==> config.mk <==
export PLATFORM = ihp-sg13g2
export DESIGN_NAME = imem_fetch_ctrl_flat
export DESIGN_NICKNAME = d
export VERILOG_FILES = /design/src/rtl/fetch_pkg.sv /design/src/rtl/imem_fetch_ctrl_if.sv /design/src/rtl/fetch_hold_buf.sv /design/src/rtl/imem_fetch_ctrl.sv /design/src/flat_wrapper.sv
export SDC_FILE = /design/constraint.sdc
export NUM_CORES = 1
export LEC_CHECK = 0
export BUFFER_PORTS_ARGS = -buffer_cell sg13g2_buf_1
export CAP_MARGIN = 20
export CORE_AREA = 18 18 257 141
export CTS_BUF_LIST = sg13g2_buf_8
export CTS_CLUSTER_DIAMETER = 30
export DETAILED_ROUTE_END_ITERATION = 6
export DIE_AREA = 0 0 275 159
export PLACE_DENSITY = 0.61
export SETUP_SLACK_MARGIN = 0.3
export SLEW_MARGIN = 20
export SYNTH_ARGS = -nofsm -noshare
export SYNTH_HDL_FRONTEND = slang
export SYNTH_SLANG_ARGS = --single-unit
==> constraint.sdc <==
create_clock -name clk -period 2.4 [get_ports clk]
set_input_delay 0.12 -clock clk [delete_from_list [all_inputs] [get_ports clk]]
set_output_delay 0.12 -clock clk [all_outputs]
set_load 0.03 [all_outputs]
==> src/rtl/fetch_pkg.sv <==
// Shared types and constants for the instruction fetch sequencer.
package fetch_pkg;

    localparam int unsigned PC_W    = 32;
    localparam int unsigned INSTR_W = 32;
    localparam int unsigned PC_STEP = 4;
    localparam logic [1:0]  ALIGN_MASK = 2'b11;

    typedef enum logic [1:0] {
        BOOT  = 2'd0,
        RUN   = 2'd1,
        STALL = 2'd2,
        FAULT = 2'd3
    } state_e;

    // A fetch address is usable when word aligned and the whole word lies below limit.
    // One extra bit keeps pc+4 from wrapping back into range.
    function automatic logic pc_legal(input logic [PC_W:0] addr, input logic [PC_W:0] limit);
        return ((addr[1:0] & ALIGN_MASK) == 2'b00) && ((addr + (PC_W + 1)'(3)) < limit);
    endfunction

endpackage

==> src/rtl/imem_fetch_ctrl_if.sv <==
// Fetch-side bus: pipeline control in, memory port, IF/ID output.
// Perf counter signals exist only when IMEM_FETCH_PERF_EN is defined.
interface imem_fetch_ctrl_if;
    import fetch_pkg::*;

    logic               stall;
    logic               redirect_valid;
    logic [PC_W-1:0]    redirect_pc;
    logic [PC_W-1:0]    imem_addr;
    logic [INSTR_W-1:0] imem_rdata;
    logic               if_valid;
    logic [INSTR_W-1:0] if_instr;
    logic [PC_W-1:0]    if_pc;
    logic [PC_W-1:0]    if_pc_plus4;
    logic               fault;
`ifdef IMEM_FETCH_PERF_EN
    logic [31:0]        perf_fetched;
    logic [31:0]        perf_bubbles;

    modport master (
        input  stall, redirect_valid, redirect_pc, imem_rdata,
        output imem_addr, if_valid, if_instr, if_pc, if_pc_plus4, fault,
        output perf_fetched, perf_bubbles
    );
    modport slave (
        output stall, redirect_valid, redirect_pc, imem_rdata,
        input  imem_addr, if_valid, if_instr, if_pc, if_pc_plus4, fault,
        input  perf_fetched, perf_bubbles
    );
`else
    modport master (
        input  stall, redirect_valid, redirect_pc, imem_rdata,
        output imem_addr, if_valid, if_instr, if_pc, if_pc_plus4, fault
    );
    modport slave (
        output stall, redirect_valid, redirect_pc, imem_rdata,
        input  imem_addr, if_valid, if_instr, if_pc, if_pc_plus4, fault
    );
`endif
endinterface

==> src/rtl/fetch_hold_buf.sv <==
// One-entry instruction hold register and the IF output mux.
module fetch_hold_buf
    import fetch_pkg::*;
(
    input  logic               clk,
    input  logic               reset,
    input  logic               capture,
    input  logic               clear,
    input  logic [INSTR_W-1:0] imem_rdata,
    input  logic               rsp_valid,
    output logic               if_valid,
    output logic [INSTR_W-1:0] if_instr
);
    logic               hold_valid;
    logic [INSTR_W-1:0] hold_instr;

    // Latch the word on the memory bus when the pipeline stalls on it.
    always_ff @(posedge clk or posedge reset) begin
        if (reset) begin
            hold_valid <= 1'b0;
            hold_instr <= '0;
        end else if (clear) begin
            hold_valid <= 1'b0;
        end else if (capture) begin
            hold_valid <= 1'b1;
            hold_instr <= imem_rdata;
        end
    end

    // Held word wins over the live memory data; zero when nothing is valid.
    always_comb begin
        if_valid = rsp_valid | hold_valid;
        if_instr = '0;
        if (hold_valid) begin
            if_instr = hold_instr;
        end else if (rsp_valid) begin
            if_instr = imem_rdata;
        end
    end
endmodule

==> src/rtl/imem_fetch_ctrl.sv <==
// Fetch sequencer for a synchronous-read instruction memory: owns the PC,
// tags returned words, absorbs stalls without refetch, applies redirects.
// Optional perf counters: define IMEM_FETCH_PERF_EN.
module imem_fetch_ctrl
    import fetch_pkg::*;
#(
    parameter logic [PC_W-1:0] RESET_PC   = 32'h0000_0000,
    parameter int unsigned     IMEM_BYTES = 64
) (
    input  logic              clk,
    input  logic              reset,
    imem_fetch_ctrl_if.master bus
);
    localparam int unsigned      PCX_W    = PC_W + 1;
    localparam logic [PCX_W-1:0] PC_LIMIT = PCX_W'(IMEM_BYTES);

    state_e             state;
    logic [PC_W-1:0]    fetch_pc;
    logic [PC_W-1:0]    rsp_pc;
    logic               rsp_valid;
    logic               fault_q;
    logic               redir_ok;
    logic               adv_ok;
    logic               capture;
    logic               clear;
    logic               if_valid;
    logic [INSTR_W-1:0] if_instr;

    // Legality of the next PC candidates and hold-buffer control.
    always_comb begin
        redir_ok = pc_legal({1'b0, bus.redirect_pc}, PC_LIMIT);
        adv_ok   = pc_legal({1'b0, fetch_pc} + PCX_W'(PC_STEP), PC_LIMIT);
        capture  = (state == RUN) && bus.stall && !bus.redirect_valid && rsp_valid;
        clear    = bus.redirect_valid || !bus.stall;
    end

    // Fetch FSM: redirect beats stall beats advance; faults freeze fetch_pc.
    always_ff @(posedge clk or posedge reset) begin
        if (reset) begin
            state     <= BOOT;
            fetch_pc  <= RESET_PC;
            rsp_pc    <= '0;
            rsp_valid <= 1'b0;
            fault_q   <= 1'b0;
        end else begin
            case (state)
                FAULT: begin
                    if (bus.redirect_valid && redir_ok) begin
                        fetch_pc  <= bus.redirect_pc;
                        rsp_valid <= 1'b0;
                        fault_q   <= 1'b0;
                        state     <= RUN;
                    end else if (!bus.stall) begin
                        // Final word fetched before the fault drains once accepted.
                        rsp_valid <= 1'b0;
                    end
                end
                default: begin
                    if (bus.redirect_valid) begin
                        rsp_valid <= 1'b0;
                        if (redir_ok) begin
                            fetch_pc <= bus.redirect_pc;
                            state    <= RUN;
                        end else begin
                            fault_q <= 1'b1;
                            state   <= FAULT;
                        end
                    end else if (bus.stall && (state != BOOT)) begin
                        if (capture) begin
                            state <= STALL;
                        end
                    end else begin
                        rsp_pc    <= fetch_pc;
                        rsp_valid <= 1'b1;
                        if (adv_ok) begin
                            fetch_pc <= fetch_pc + PC_W'(PC_STEP);
                            state    <= RUN;
                        end else begin
                            fault_q <= 1'b1;
                            state   <= FAULT;
                        end
                    end
                end
            endcase
        end
    end

    fetch_hold_buf u_hold (
        .clk        (clk),
        .reset      (reset),
        .capture    (capture),
        .clear      (clear),
        .imem_rdata (bus.imem_rdata),
        .rsp_valid  (rsp_valid),
        .if_valid   (if_valid),
        .if_instr   (if_instr)
    );

    assign bus.imem_addr   = fetch_pc;
    assign bus.if_valid    = if_valid;
    assign bus.if_instr    = if_instr;
    assign bus.if_pc       = rsp_pc;
    assign bus.if_pc_plus4 = rsp_pc + PC_W'(PC_STEP);
    assign bus.fault       = fault_q;

`ifdef IMEM_FETCH_PERF_EN
    logic [31:0] perf_fetched;
    logic [31:0] perf_bubbles;

    // Saturating counts of delivered instructions and non-fault bubbles.
    always_ff @(posedge clk or posedge reset) begin
        if (reset) begin
            perf_fetched <= '0;
            perf_bubbles <= '0;
        end else begin
            if (if_valid && !bus.stall && (perf_fetched != '1)) begin
                perf_fetched <= perf_fetched + 32'd1;
            end
            if (!if_valid && (state != FAULT) && (perf_bubbles != '1)) begin
                perf_bubbles <= perf_bubbles + 32'd1;
            end
        end
    end

    assign bus.perf_fetched = perf_fetched;
    assign bus.perf_bubbles = perf_bubbles;
`endif
endmodule

==> src/flat_wrapper.sv <==
// flat-port wrapper written by rule: the top's interface ports become plain ports
module imem_fetch_ctrl_flat import fetch_pkg::*;
#(
    parameter logic [PC_W-1:0] RESET_PC   = 32'h0000_0000,
    parameter int unsigned     IMEM_BYTES = 64
)
  (clk, reset, bus_stall, bus_redirect_valid, bus_redirect_pc, bus_imem_rdata, bus_imem_addr, bus_if_valid, bus_if_instr, bus_if_pc, bus_if_pc_plus4, bus_fault);
  imem_fetch_ctrl_if bus_i ();
  input  logic clk;
  input  logic reset;
  input wire logic [$bits(bus_i.stall)-1:0] bus_stall;
  input wire logic [$bits(bus_i.redirect_valid)-1:0] bus_redirect_valid;
  input wire logic [$bits(bus_i.redirect_pc)-1:0] bus_redirect_pc;
  input wire logic [$bits(bus_i.imem_rdata)-1:0] bus_imem_rdata;
  output wire logic [$bits(bus_i.imem_addr)-1:0] bus_imem_addr;
  output wire logic [$bits(bus_i.if_valid)-1:0] bus_if_valid;
  output wire logic [$bits(bus_i.if_instr)-1:0] bus_if_instr;
  output wire logic [$bits(bus_i.if_pc)-1:0] bus_if_pc;
  output wire logic [$bits(bus_i.if_pc_plus4)-1:0] bus_if_pc_plus4;
  output wire logic [$bits(bus_i.fault)-1:0] bus_fault;
  assign bus_i.stall = bus_stall;
  assign bus_i.redirect_valid = bus_redirect_valid;
  assign bus_i.redirect_pc = bus_redirect_pc;
  assign bus_i.imem_rdata = bus_imem_rdata;
  assign bus_imem_addr = bus_i.imem_addr;
  assign bus_if_valid = bus_i.if_valid;
  assign bus_if_instr = bus_i.if_instr;
  assign bus_if_pc = bus_i.if_pc;
  assign bus_if_pc_plus4 = bus_i.if_pc_plus4;
  assign bus_fault = bus_i.fault;
  imem_fetch_ctrl #(.RESET_PC(RESET_PC), .IMEM_BYTES(IMEM_BYTES)) u_core (.clk(clk), .reset(reset), .bus(bus_i));
endmodule
==> reports/qor.txt, run 1 <==
Worst min-delay path startpoint: bus_redirect_pc[4]
Top cell type by total area after synthesis: dfrbpq_1
Average via count per standard cell: 5.78
Via Count: 4546
Initial Utilization: 33.1%
CP Class: flop to primary output
Layout net count: 846
DR iter-0 viols: 198
Worst IR Drop VDD: 8360 uV
Area of the mapped netlist: 9560 um2
Syn nets: 598
Post-route DRC violation count: 0
Hold worst-path end: u_core.bus.imem_addr[4]
Final min period: 2.02 ns
R2R Path End: u_core.bus.imem_addr[5]
Ranking of synthesized cells by area: dfrbpq_1, mux2_1, a22oi_1
Gate Count Post-Synth: 530
MaxCap Viol Count: 0
Slew Limit Fails: 0
Placed cell area: 11000 um2
Seq cells post-synth: 101
Reg2Reg Depth: 9
Synth warnings: 1
GRT Residual Overflow: 0
Wire length per cell: 29.3 um
Die area: 43700 um2
DRT Pass-1 Iters: 4
Static Leak: 1120 nW
H-Tree Depth: 4
Worst-path clk slew: 0.03 ns
Hold path depth: 3
Most common cell after layout, fill and taps aside: buf_1
Failing checks: max-fanout violations
Worst slew margin: 83.7%
Mapped Avg Cell Area: 18.0 um2
WP data required: 2.28 ns
Clock Latency Late Sink: 0.23 ns
Fin crit share: 84.4%
Die height: 159 um
Share of cells above drive strength 1: 6.35%
CTS Root Cell: buf_8
HPWL Detailed: 18700 um
Maximum buffer depth of the clock tree: 2
Skew final: 0.00389 ns
Vias in the first global route: 4948
Area Overhead vs Synth: 22.1%
Final hold vios: 0
Reg2Reg Setup Slack: 0.46 ns
CP max FO: 4
Area of the multi-input gates: 4020 um2
Yosys top cell area share: 51.8%
GPL Wtd Cong: 0.598
CTS buffer count: 17
Power Density: 296 nW/um2
N_taps: 0
Core area: 28900 um2
Max-fanout violation count: 1
Most frequent cells in the layout: buf_1, dfrbpq_1, inv_1, mux2_1, a22oi_1
Setup violators final: 0
Routed Antenna Nets: 0
Largest net degree at the start of global routing: 17
Type of the most critical hold path: input pin to flop
Filler cells: 1814
CP endpoint kind: primary output
Port bufs: 197
Crit path DAT: 1.90 ns
Yosys cell types: 31
TritonCTS clock tree: built
Die width: 275 um
Register cell area after layout: 4960 um2
Clock Sinks: 101
Final Cell Area: 11700 um2
Critical R2R Launch: u_core.bus.imem_addr[4]
Num rows: 32
Status: finished with violations
First-pass GRT wire length: 35000 um
Fmax: 494 MHz
Initial antenna violation count: 0
Antenna diode count: 0
# IOs: 198
Part of the Yosys area used for sequential elements: 51.8%
Routed wire length: 23000 um
Total Routing Usage GR: 6.78%
Setup TNS: 0 ns
RSZ-0062 raised after global routing: yes
Worst-Margin Slew: 0.410 ns
Hold buffers post-CTS: 0
Critical path startpoint category: flop
==> how the worst max path moves through the flow <==
stage,from,endpoint,cells past startpoint
floorplan,reset,u_core.bus.fault,1
global placement,u_core.bus.if_pc[3],bus_if_pc_plus4[31],9
detailed placement,u_core.bus.if_pc[4],bus_if_pc_plus4[31],9
CTS,u_core.bus.if_pc[4],bus_if_pc_plus4[31],10
global route,u_core.bus.if_pc[5],bus_if_pc_plus4[31],10
finish,u_core.bus.if_pc[5],bus_if_pc_plus4[31],10
==> cell type report <==
cell class | instances | area share (%)
flip-flops and latches | 101 | 42.5
multi-input cells | 345 | 34.4
repair buffers | 268 | 17.1
clock buffers | 17 | 3.44
inverters | 45 | 2.10
clock inverters | 11 | 0.513
==> per-layer routing <==
| metal | vias to the layer above | wire, um | track usage [%] |
|---|---|---|---|
| Metal1 | 2433 | - | - |
| Metal2 | 2077 | 11800 | 15.2 |
| Metal3 | 36 | 11100 | 12.2 |
| Metal4 | 0 | 132 | 0 |
| Metal5 | - | 0 | 0 |
==> stage by stage <==
step                      utilization, %  total power (W)  hold slack, ns  setup slack (ns)  instances
after floorplan                        -          0.00244           0.229             0.334        530
after global placement              38.0          0.00251           0.264             0.254        736
after detailed placement            38.0          0.00251           0.263             0.199        736
after CTS                           39.9          0.00347          0.0656             0.256        771
after global routing                40.4          0.00355          0.0657             0.190        787
final                               40.4          0.00345          0.0883             0.375        787
==> logic make-up after synthesis <==
group / count (synthesis) / share of synthesized area (%)
and+or+nand+nor: 171 / 17.2
buffers and inverters: 84 / 6.46
muxes: 57 / 10.8
xor gates and xnor gates: 30 / 4.56
DFF: 101 / 51.8
AOI/OAI and AO/OA: 87 / 9.20
==> cells in the mapped netlist <==
master and number:
mux2_1 56, buf_4 12, buf_1 26, nand4_1 12
or4_1 1, nand3_1 19, inv_1 45, xnor2_1 19
nor3_1 9, a21oi_1 21, or3_1 1, nand2_1 36
nor2b_1 8, mux2_2 1, and3_2 2, or2_1 3
dfrbpq_1 101, buf_2 1, and4_1 9, a22oi_1 36
nor4_1 15, and2_1 29, or4_2 1, nor4_2 3
xor2_1 11, a21o_1 4, a221oi_1 2, nand2b_1 5
o21ai_1 24, nor2_1 13, and3_1 5
==> state kept, by name (all words and copies together) (netlist names) <==
register,count
u_core.bus.if_pc,32
u_core.bus.imem_addr,32
u_core.u_hold.hold_instr,32
u_core.state,2
u_core.bus.fault,1
u_core.rsp_valid,1
u_core.u_hold.hold_valid,1
==> critical path, stage by stage, from the launching register on <==
cell	delay, ns
dfrbpq_2	0.20
and4_1	0.19
and3_2	0.18
and4_2	0.20
nand4_1	0.09
buf_2	0.11
nor3_2	0.08
and4_2	0.21
nand4_1	0.15
xnor2_1	0.13
buf_2	0.12
==> where the power goes <==
group | switching [W] | internal, W
logic | 0.000108 | 0.0000581
registers | 0.0000255 | 0.00230
clock network | 0.000425 | 0.000530
==> timing repair <==
| item | 4_1_cts | 5_1_grt |
|---|---|---|
| setup endpoints to repair | 23 | 29 |
| resized for setup | 10 | 8 |
| pin swaps | 7 | 9 |
| setup buffers | 7 | 16 |
Power figures use the tool's default switching activity.
==> inputs of run 2 (changes only) <==
clock period = 1.9 ns   (was 2.4 ns; I/O delays follow)
==> run 2 against run 1 <==
Net effect: the run ends with max-fanout violations, negative setup slack unresolved; sequential power rose by 26%; clock skew rose by 0.0029 ns; setup slack got worse by 0.40 ns; hold slack got worse by 0.023 ns; via count rose by 3.5%; core utilization rose by 1.8 points; count of clock-buffer cells in the layout did not move; wire length rose by 2.2%; cell area rose by 4.5%; critical endpoint is now bus_if_pc_plus4[29]; largest cell class unchanged; largest power group unchanged.
==> reports/qor.txt, run 2 (synthesis results as in run 1) <==
Crit path DAT: 1.83 ns (-0.07 ns)
Setup violators final: 2 (+2)
CP max FO: 3 (-1)
Post-route DRC violation count: 0 (unchanged)
Final hold vios: 0 (unchanged)
Total Routing Usage GR: 7.08% (+0.30 points)
Register cell area after layout: 4980 um2 (+0.48%)
Largest net degree at the start of global routing: 17 (unchanged)
Metal4 Wirelength: 177 um (+34%)
Routed Antenna Nets: 0 (unchanged)
Reg2Reg Depth: 10 (+1)
Vias in the first global route: 5155 (+4.2%)
GRT Residual Overflow: 0 (unchanged)
Routed wire length: 23500 um (+2.2%)
CTS Root Cell: buf_8
Wire length per cell: 28.5 um (-2.5%)
Status: finished with violations
Num rows: 32 (unchanged)
Power Density: 359 nW/um2 (+21%)
Final min period: 1.92 ns
RSZ-0062 raised after global routing: yes
Average via count per standard cell: 5.70 (-1.2%)
Slew Limit Fails: 0 (unchanged)
Hold buffers post-CTS: 0 (unchanged)
Share of cells above drive strength 1: 12.0% (+5.6 points)
CP dominant cell by count: buf_2
Skew final: 0.00679 ns (+0.00290 ns)
# IOs: 198 (unchanged)
Port bufs: 197 (unchanged)
Most common cell after layout, fill and taps aside: buf_1
Worst slew margin: 89.1% (+5.5 points)
Hold path depth: 2 (-1)
Setup WS post-layout: -0.0224 ns (-0.397 ns)
First-pass GRT wire length: 36200 um (+3.4%)
Initial Utilization: 33.1% (unchanged)
CP endpoint kind: primary output
Worst-Margin Slew: 0.273 ns (-0.137 ns)
Die height: 159 um (unchanged)
Layout net count: 880 (+4.0%)
CP Class: flop to primary output
Critical path depth: 11 (+1)
Critical path, cell by cell: and4_1, and3_2, and4_1, nand4_1, buf_2, nor3_2, and4_2, buf_2, nand2_2, xnor2_1, buf_2
Area of the multi-input gates: 4070 um2 (+1.3%)
Core Util, Final: 42.3% (+1.8 points)
Crit-path max cell delay: 0.22 ns (about the same)
Worst-path clk slew: 0.04 ns (about the same)
DR iter-0 viols: 145 (-27%)
Worst IR Drop VDD: 7670 uV (-8.3%)
CTS buffer count: 17 (unchanged)
Metal2 WL: 11600 um (-1.4%)
Setup TNS: -0.0446 ns (-0.0446 ns)
Static Leak: 1100 nW (-2.5%)
Type of the most critical hold path: input pin to flop
N_taps: 0 (unchanged)
Max-fanout violation count: 1 (unchanged)
H-Tree Depth: 4 (unchanged)
Maximum buffer depth of the clock tree: 2 (unchanged)
Critical path startpoint category: flop
Family with the most delay on the worst path: simple AND/OR/NAND/NOR gates
Antenna diode count: 0 (unchanged)
Initial antenna violation count: 0 (unchanged)
Core area: 28900 um2 (unchanged)
HPWL Detailed: 19200 um (+2.8%)
Via Count: 4706 (+3.5%)
Fin crit share: 101%
MaxCap Viol Count: 0 (unchanged)
Filler cells: 1804 (-0.55%)
Uppermost layer routed: Metal5
TritonCTS clock tree: built
Clock Latency Late Sink: 0.23 ns (about the same)
Fmax: 520 MHz
Routed Metal3 length: 11700 um (+5.5%)
Clock Sinks: 101 (unchanged)
WP data required: 1.80 ns (-0.48 ns)
GPL Wtd Cong: 0.595 (-0.55%)
Area Overhead vs Synth: 27.6%
Most frequent cells in the layout: buf_1, dfrbpq_1, inv_1, mux2_1, a22oi_1
Die width: 275 um (unchanged)
Die area: 43700 um2 (unchanged)
CP max stage cell: and4_2
Failing checks: max-fanout violations, negative setup slack
DRT Pass-1 Iters: 4 (unchanged)
Worst path bufs/invs: 3 (+1)
==> run 2: cell types whose count changed in the layout (fill, tap and decap cells not counted), moves of 2 or more <==
cell	before	now
buf_1	255	261
buf_16	0	2
buf_2	9	30
buf_4	4	6
buf_8	17	20
dfrbpq_1	97	84
dfrbpq_2	4	17
inv_1	56	59
nand2_1	35	31
nand2_2	1	5
nor4_1	14	12
nor4_2	4	6
==> run 2: timing repair <==
action / CTS / global route
pin swaps: 18 / 7
resized for setup: 32 / 16
setup buffers: 24 / 6
cloned: 0 / 0
hold endpoints to repair: 0 / 0
endpoints found under the setup margin: 47 / 54
==> run 2: area by class of cell <==
class	instances	area share, %
sequential	101	40.8
timing repair buffer	302	19.8
clock buffer	17	3.29
inverter	45	2.02
multi-input combinational	345	33.4
clock inverter	15	0.670
==> run 2: metal layers <==
layer	track usage (%)	up-vias
Metal1	-	2509
Metal5	0	-
Metal4	0	4
Metal3	13.1	49
Metal2	15.4	2144
==> run 2: worst register-to-register path, stage by stage (launching register included) <==
cell,delay (ns)
dfrbpq_2,0.18
nand3_1,0.14
buf_1,0.14
nor4_2,0.20
a22oi_1,0.15
nand2b_1,0.07
nand4_1,0.14
nor4_2,0.17
buf_2,0.17
and4_1,0.17
a21o_1,0.10
==> run 2: worst paths after layout <==
check	slack [ns]	startpoint	endpoint
max	-0.02	u_core.bus.if_pc[4]	bus_if_pc_plus4[29]
min	0.07	bus_imem_rdata[4]	u_core.u_hold.hold_instr[4]
max reg2reg	0.16	u_core.bus.imem_addr[13]	u_core.bus.imem_addr[5]
min reg2reg	0.30	u_core.bus.imem_addr[31]	u_core.bus.imem_addr[31]
max in group asynchronous	1.21	reset	u_core.bus.if_pc[0]
min in group asynchronous	0.14	reset	u_core.bus.if_pc[26]
==> run 2: metrics by stage <==
| step | worst slack [ns] | power (W) | hold WS, ns | cells | instance area (um2) |
|---|---|---|---|---|---|
| floorplan | 0.0428 | 0.00308 | 0.204 | 530 | 9640 |
| global placement | 0.0420 | 0.00318 | 0.286 | 763 | 11300 |
| detailed placement | -0.0103 | 0.00319 | 0.289 | 763 | 11300 |
| CTS | -0.0656 | 0.00441 | 0.0379 | 819 | 12100 |
| global route | -0.178 | 0.00452 | 0.0290 | 825 | 12200 |
| finish | -0.0224 | 0.00437 | 0.0653 | 825 | 12200 |
==> run 2: power by group <==
group	internal (W)	switching (W)	total [W]
sequential	0.00291	0.0000309	0.00294
clock	0.000676	0.000535	0.00121
combinational	0.0000786	0.000142	0.000221
total	0.00366	0.000708	0.00437
==> inputs of run 3 (changes only) <==
PLACE_DENSITY = 0.63   (was 0.61)
SKIP_CTS_REPAIR_TIMING = 1   (was not set)
clock period = 1.5 ns   (was 1.9 ns; I/O delays follow)
==> run 3 against run 2 <==
Net effect: the run still ends with max-fanout violations, negative setup slack unresolved; core utilization rose by 2.0 points; total power rose by 28%; clock power rose by 30%; sequential cell count did not move; sequential power rose by 26%; combinational power rose by 42%; via count rose by 5.7%; critical path depth fell by 2; sequential share of layout area fell by 1.8 points; cell area rose by 4.7%; global-route usage rose by 0.25 points; critical endpoint is now bus_if_pc_plus4[31]; largest cell class unchanged.
==> reports/qor.txt, run 3 (synthesis results as in run 1) <==
Status: finished with violations
Failing checks: max-fanout violations, negative setup slack
Die width: 275 um (unchanged)
Crit path DAT: 1.85 ns (+0.02 ns)
GR peak layer: Metal2
RSZ-0062 raised after global routing: yes
Metal2 usage: 16.0% (+0.64 points)
Final Cell Area: 12800 um2 (+4.7%)
Antenna diode count: 0 (unchanged)
Worst IR Drop VDD: 8580 uV (+12%)
Fin crit share: 128%
Area Overhead vs Synth: 33.5%
Worst slew margin: 90.0% (+0.84 points)
Worst-Margin Slew: 0.252 ns (-0.0211 ns)
Fmax: 519 MHz
HPWL Detailed: 20500 um (+6.7%)
Via Count: 4973 (+5.7%)
Register cell area after layout: 4980 um2 (+0.11%)
Sw Pwr: 0.000939 W (+33%)
Static Leak: 1070 nW (-2.2%)
Most frequent cells in the layout: buf_1, dfrbpq_1, buf_2, inv_1, mux2_1
Setup WS post-layout: -0.426 ns (-0.404 ns)
CTS Root Cell: buf_8
Wire length per cell: 27.6 um (-3.3%)
Power Density: 438 nW/um2 (+22%)
Worst path bufs/invs: 1 (-2)
CP max stage cell: and4_2
Initial Utilization: 33.1% (unchanged)
Share of cells above drive strength 1: 15.6% (+3.6 points)
CP max FO: 3 (unchanged)
Slew Limit Fails: 0 (unchanged)
Net Sw Frac: 16.8% (+0.59 points)
Post-route DRC violation count: 0 (unchanged)
CP endpoint kind: primary output
DRT Pass-1 Iters: 4 (unchanged)
TritonCTS clock tree: built
Maximum buffer depth of the clock tree: 2 (unchanged)
N_taps: 0 (unchanged)
Combinational fraction of design power: 5.6% (+0.5 points)
CP Class: flop to primary output
Setup TNS: -11.49 ns (-11.45 ns)
Filler cells: 1764 (-2.2%)
Core area: 28900 um2 (unchanged)
Crit-path max cell delay: 0.21 ns (about the same)
Placed cell area: 12000 um2 (+6.1%)
GPL Wtd Cong: 0.594 (-0.13%)
# IOs: 198 (unchanged)
Port bufs: 197 (unchanged)
Skew final: 0.00682 ns (+0.0000251 ns)
Most common cell after layout, fill and taps aside: buf_1
Worst setup path start: u_core.bus.if_pc[4]
Type of the most critical hold path: input pin to flop
DR iter-0 viols: 146 (+0.69%)
Worst-path clk slew: 0.04 ns (about the same)
# placed instances: 845 (+11%)
Largest net degree at the start of global routing: 17 (unchanged)
Area of the multi-input gates: 4080 um2 (+0.22%)
Die area: 43700 um2 (unchanged)
Clock Sinks: 101 (unchanged)
Routed Antenna Nets: 0 (unchanged)
Worst min-delay path startpoint: bus_imem_rdata[4]
Total Routing Usage GR: 7.33% (+0.25 points)
Non-filler instance count after layout: 891 (+8.0%)
Num rows: 32 (unchanged)
Final hold vios: 0 (unchanged)
GR Util Metal3: 13.5% (+0.38 points)
First-pass GRT wire length: 37300 um (+3.0%)
Core Util, Final: 44.2% (+2.0 points)
GRT Residual Overflow: 0 (unchanged)
Sequential power share: 66.3% (-0.9 points)
Critical path, cell by cell: and4_1, and3_2, and4_1, nand4_1, nor3_2, and4_2, nand4_1, xnor2_1, buf_2
Average via count per standard cell: 5.58 (-2.2%)
CTS buffer count: 17 (unchanged)
H-Tree Depth: 4 (unchanged)
Final min period: 1.93 ns
Die height: 159 um (unchanged)
Critical R2R Launch: u_core.bus.imem_addr[8]
Metal4 Use GR: 0% (unchanged)
Internal Pwr Total: 0.00465 W (+27%)
Family with the most delay on the worst path: simple AND/OR/NAND/NOR gates
Routed wire length: 24600 um (+4.4%)
Clock power frac: 28.1% (+0.4 points)
Setup violators final: 45 (+43)
Clock Latency Late Sink: 0.24 ns (about the same)
WP data required: 1.42 ns (-0.38 ns)
Initial antenna violation count: 0 (unchanged)
Vias in the first global route: 5367 (+4.1%)
Critical path startpoint category: flop
Max-fanout violation count: 1 (unchanged)
MaxCap Viol Count: 0 (unchanged)
Layout net count: 946 (+7.5%)
Setup slack at placement: -0.308 ns (-0.297 ns)
[run 3: cell types whose count changed in the layout (fill, tap and decap cells not counted), sizes merged]
cell	change
buf	+66
[run 3: metal layers]
layer   vias to the layer above  wire [um]  part of all wire (%)
Metal3                       62      12400                    50
Metal5                        -          2                0.0081
Metal1                     2639          -                     -
Metal4                        2        271                   1.1
Metal2                     2270      11900                    49
[run 3: per-stage QoR]
step	power, W	hold slack, ns
floorplan	0.00391	0.184
global placement	0.00405	0.280
detailed placement	0.00405	0.281
CTS	0.00562	0.0193
global route	0.00576	0.0160
finish	0.00559	0.0385
[run 3: worst reg2reg max path, stage by stage, from the launching register on]
cell,delay (ns)
dfrbpq_2,0.19
nand4_1,0.12
buf_4,0.12
nor4_2,0.22
a22oi_1,0.18
nand2b_1,0.07
nand4_1,0.15
nor4_2,0.21
buf_2,0.15
nand3_1,0.09
a221oi_1,0.15
[run 3: path summary, 6_finish.rpt]
| check | depth (start not counted) | to | slack (ns) |
|---|---|---|---|
| hold / removal | 2 | u_core.u_hold.hold_instr[4] | 0.04 |
| min in group asynchronous | 3 | u_core.bus.imem_addr[24] | 0.28 |
| setup / recovery | 9 | bus_if_pc_plus4[31] | -0.43 |
| setup reg to reg | 10 | u_core.bus.imem_addr[4] | -0.29 |
| max in group asynchronous | 4 | u_core.bus.if_pc[2] | 0.82 |
| hold reg to reg | 1 | u_core.u_hold.hold_instr[4] | 0.32 |
[run 3: cell type report]
type,count,share of cell area [%]
clock inverters,15,0.640
multi-input cells,345,32.0
flip-flops and latches,101,39.1
inverters,45,1.93
clock buffers,17,3.14
repair buffers,368,23.3
[run 3: power by group through the flow]
stage,Combinational [W],Clock [W],Sequential (W)
3_5_place_dp,0.000309,0,0.00374
5_1_grt,0.000343,0.00170,0.00371
6_report,0.000313,0.00157,0.00371
4_1_cts,0.000310,0.00160,0.00371
2_1_floorplan,0.000130,0,0.00378
3_3_place_gp,0.000307,0,0.00375
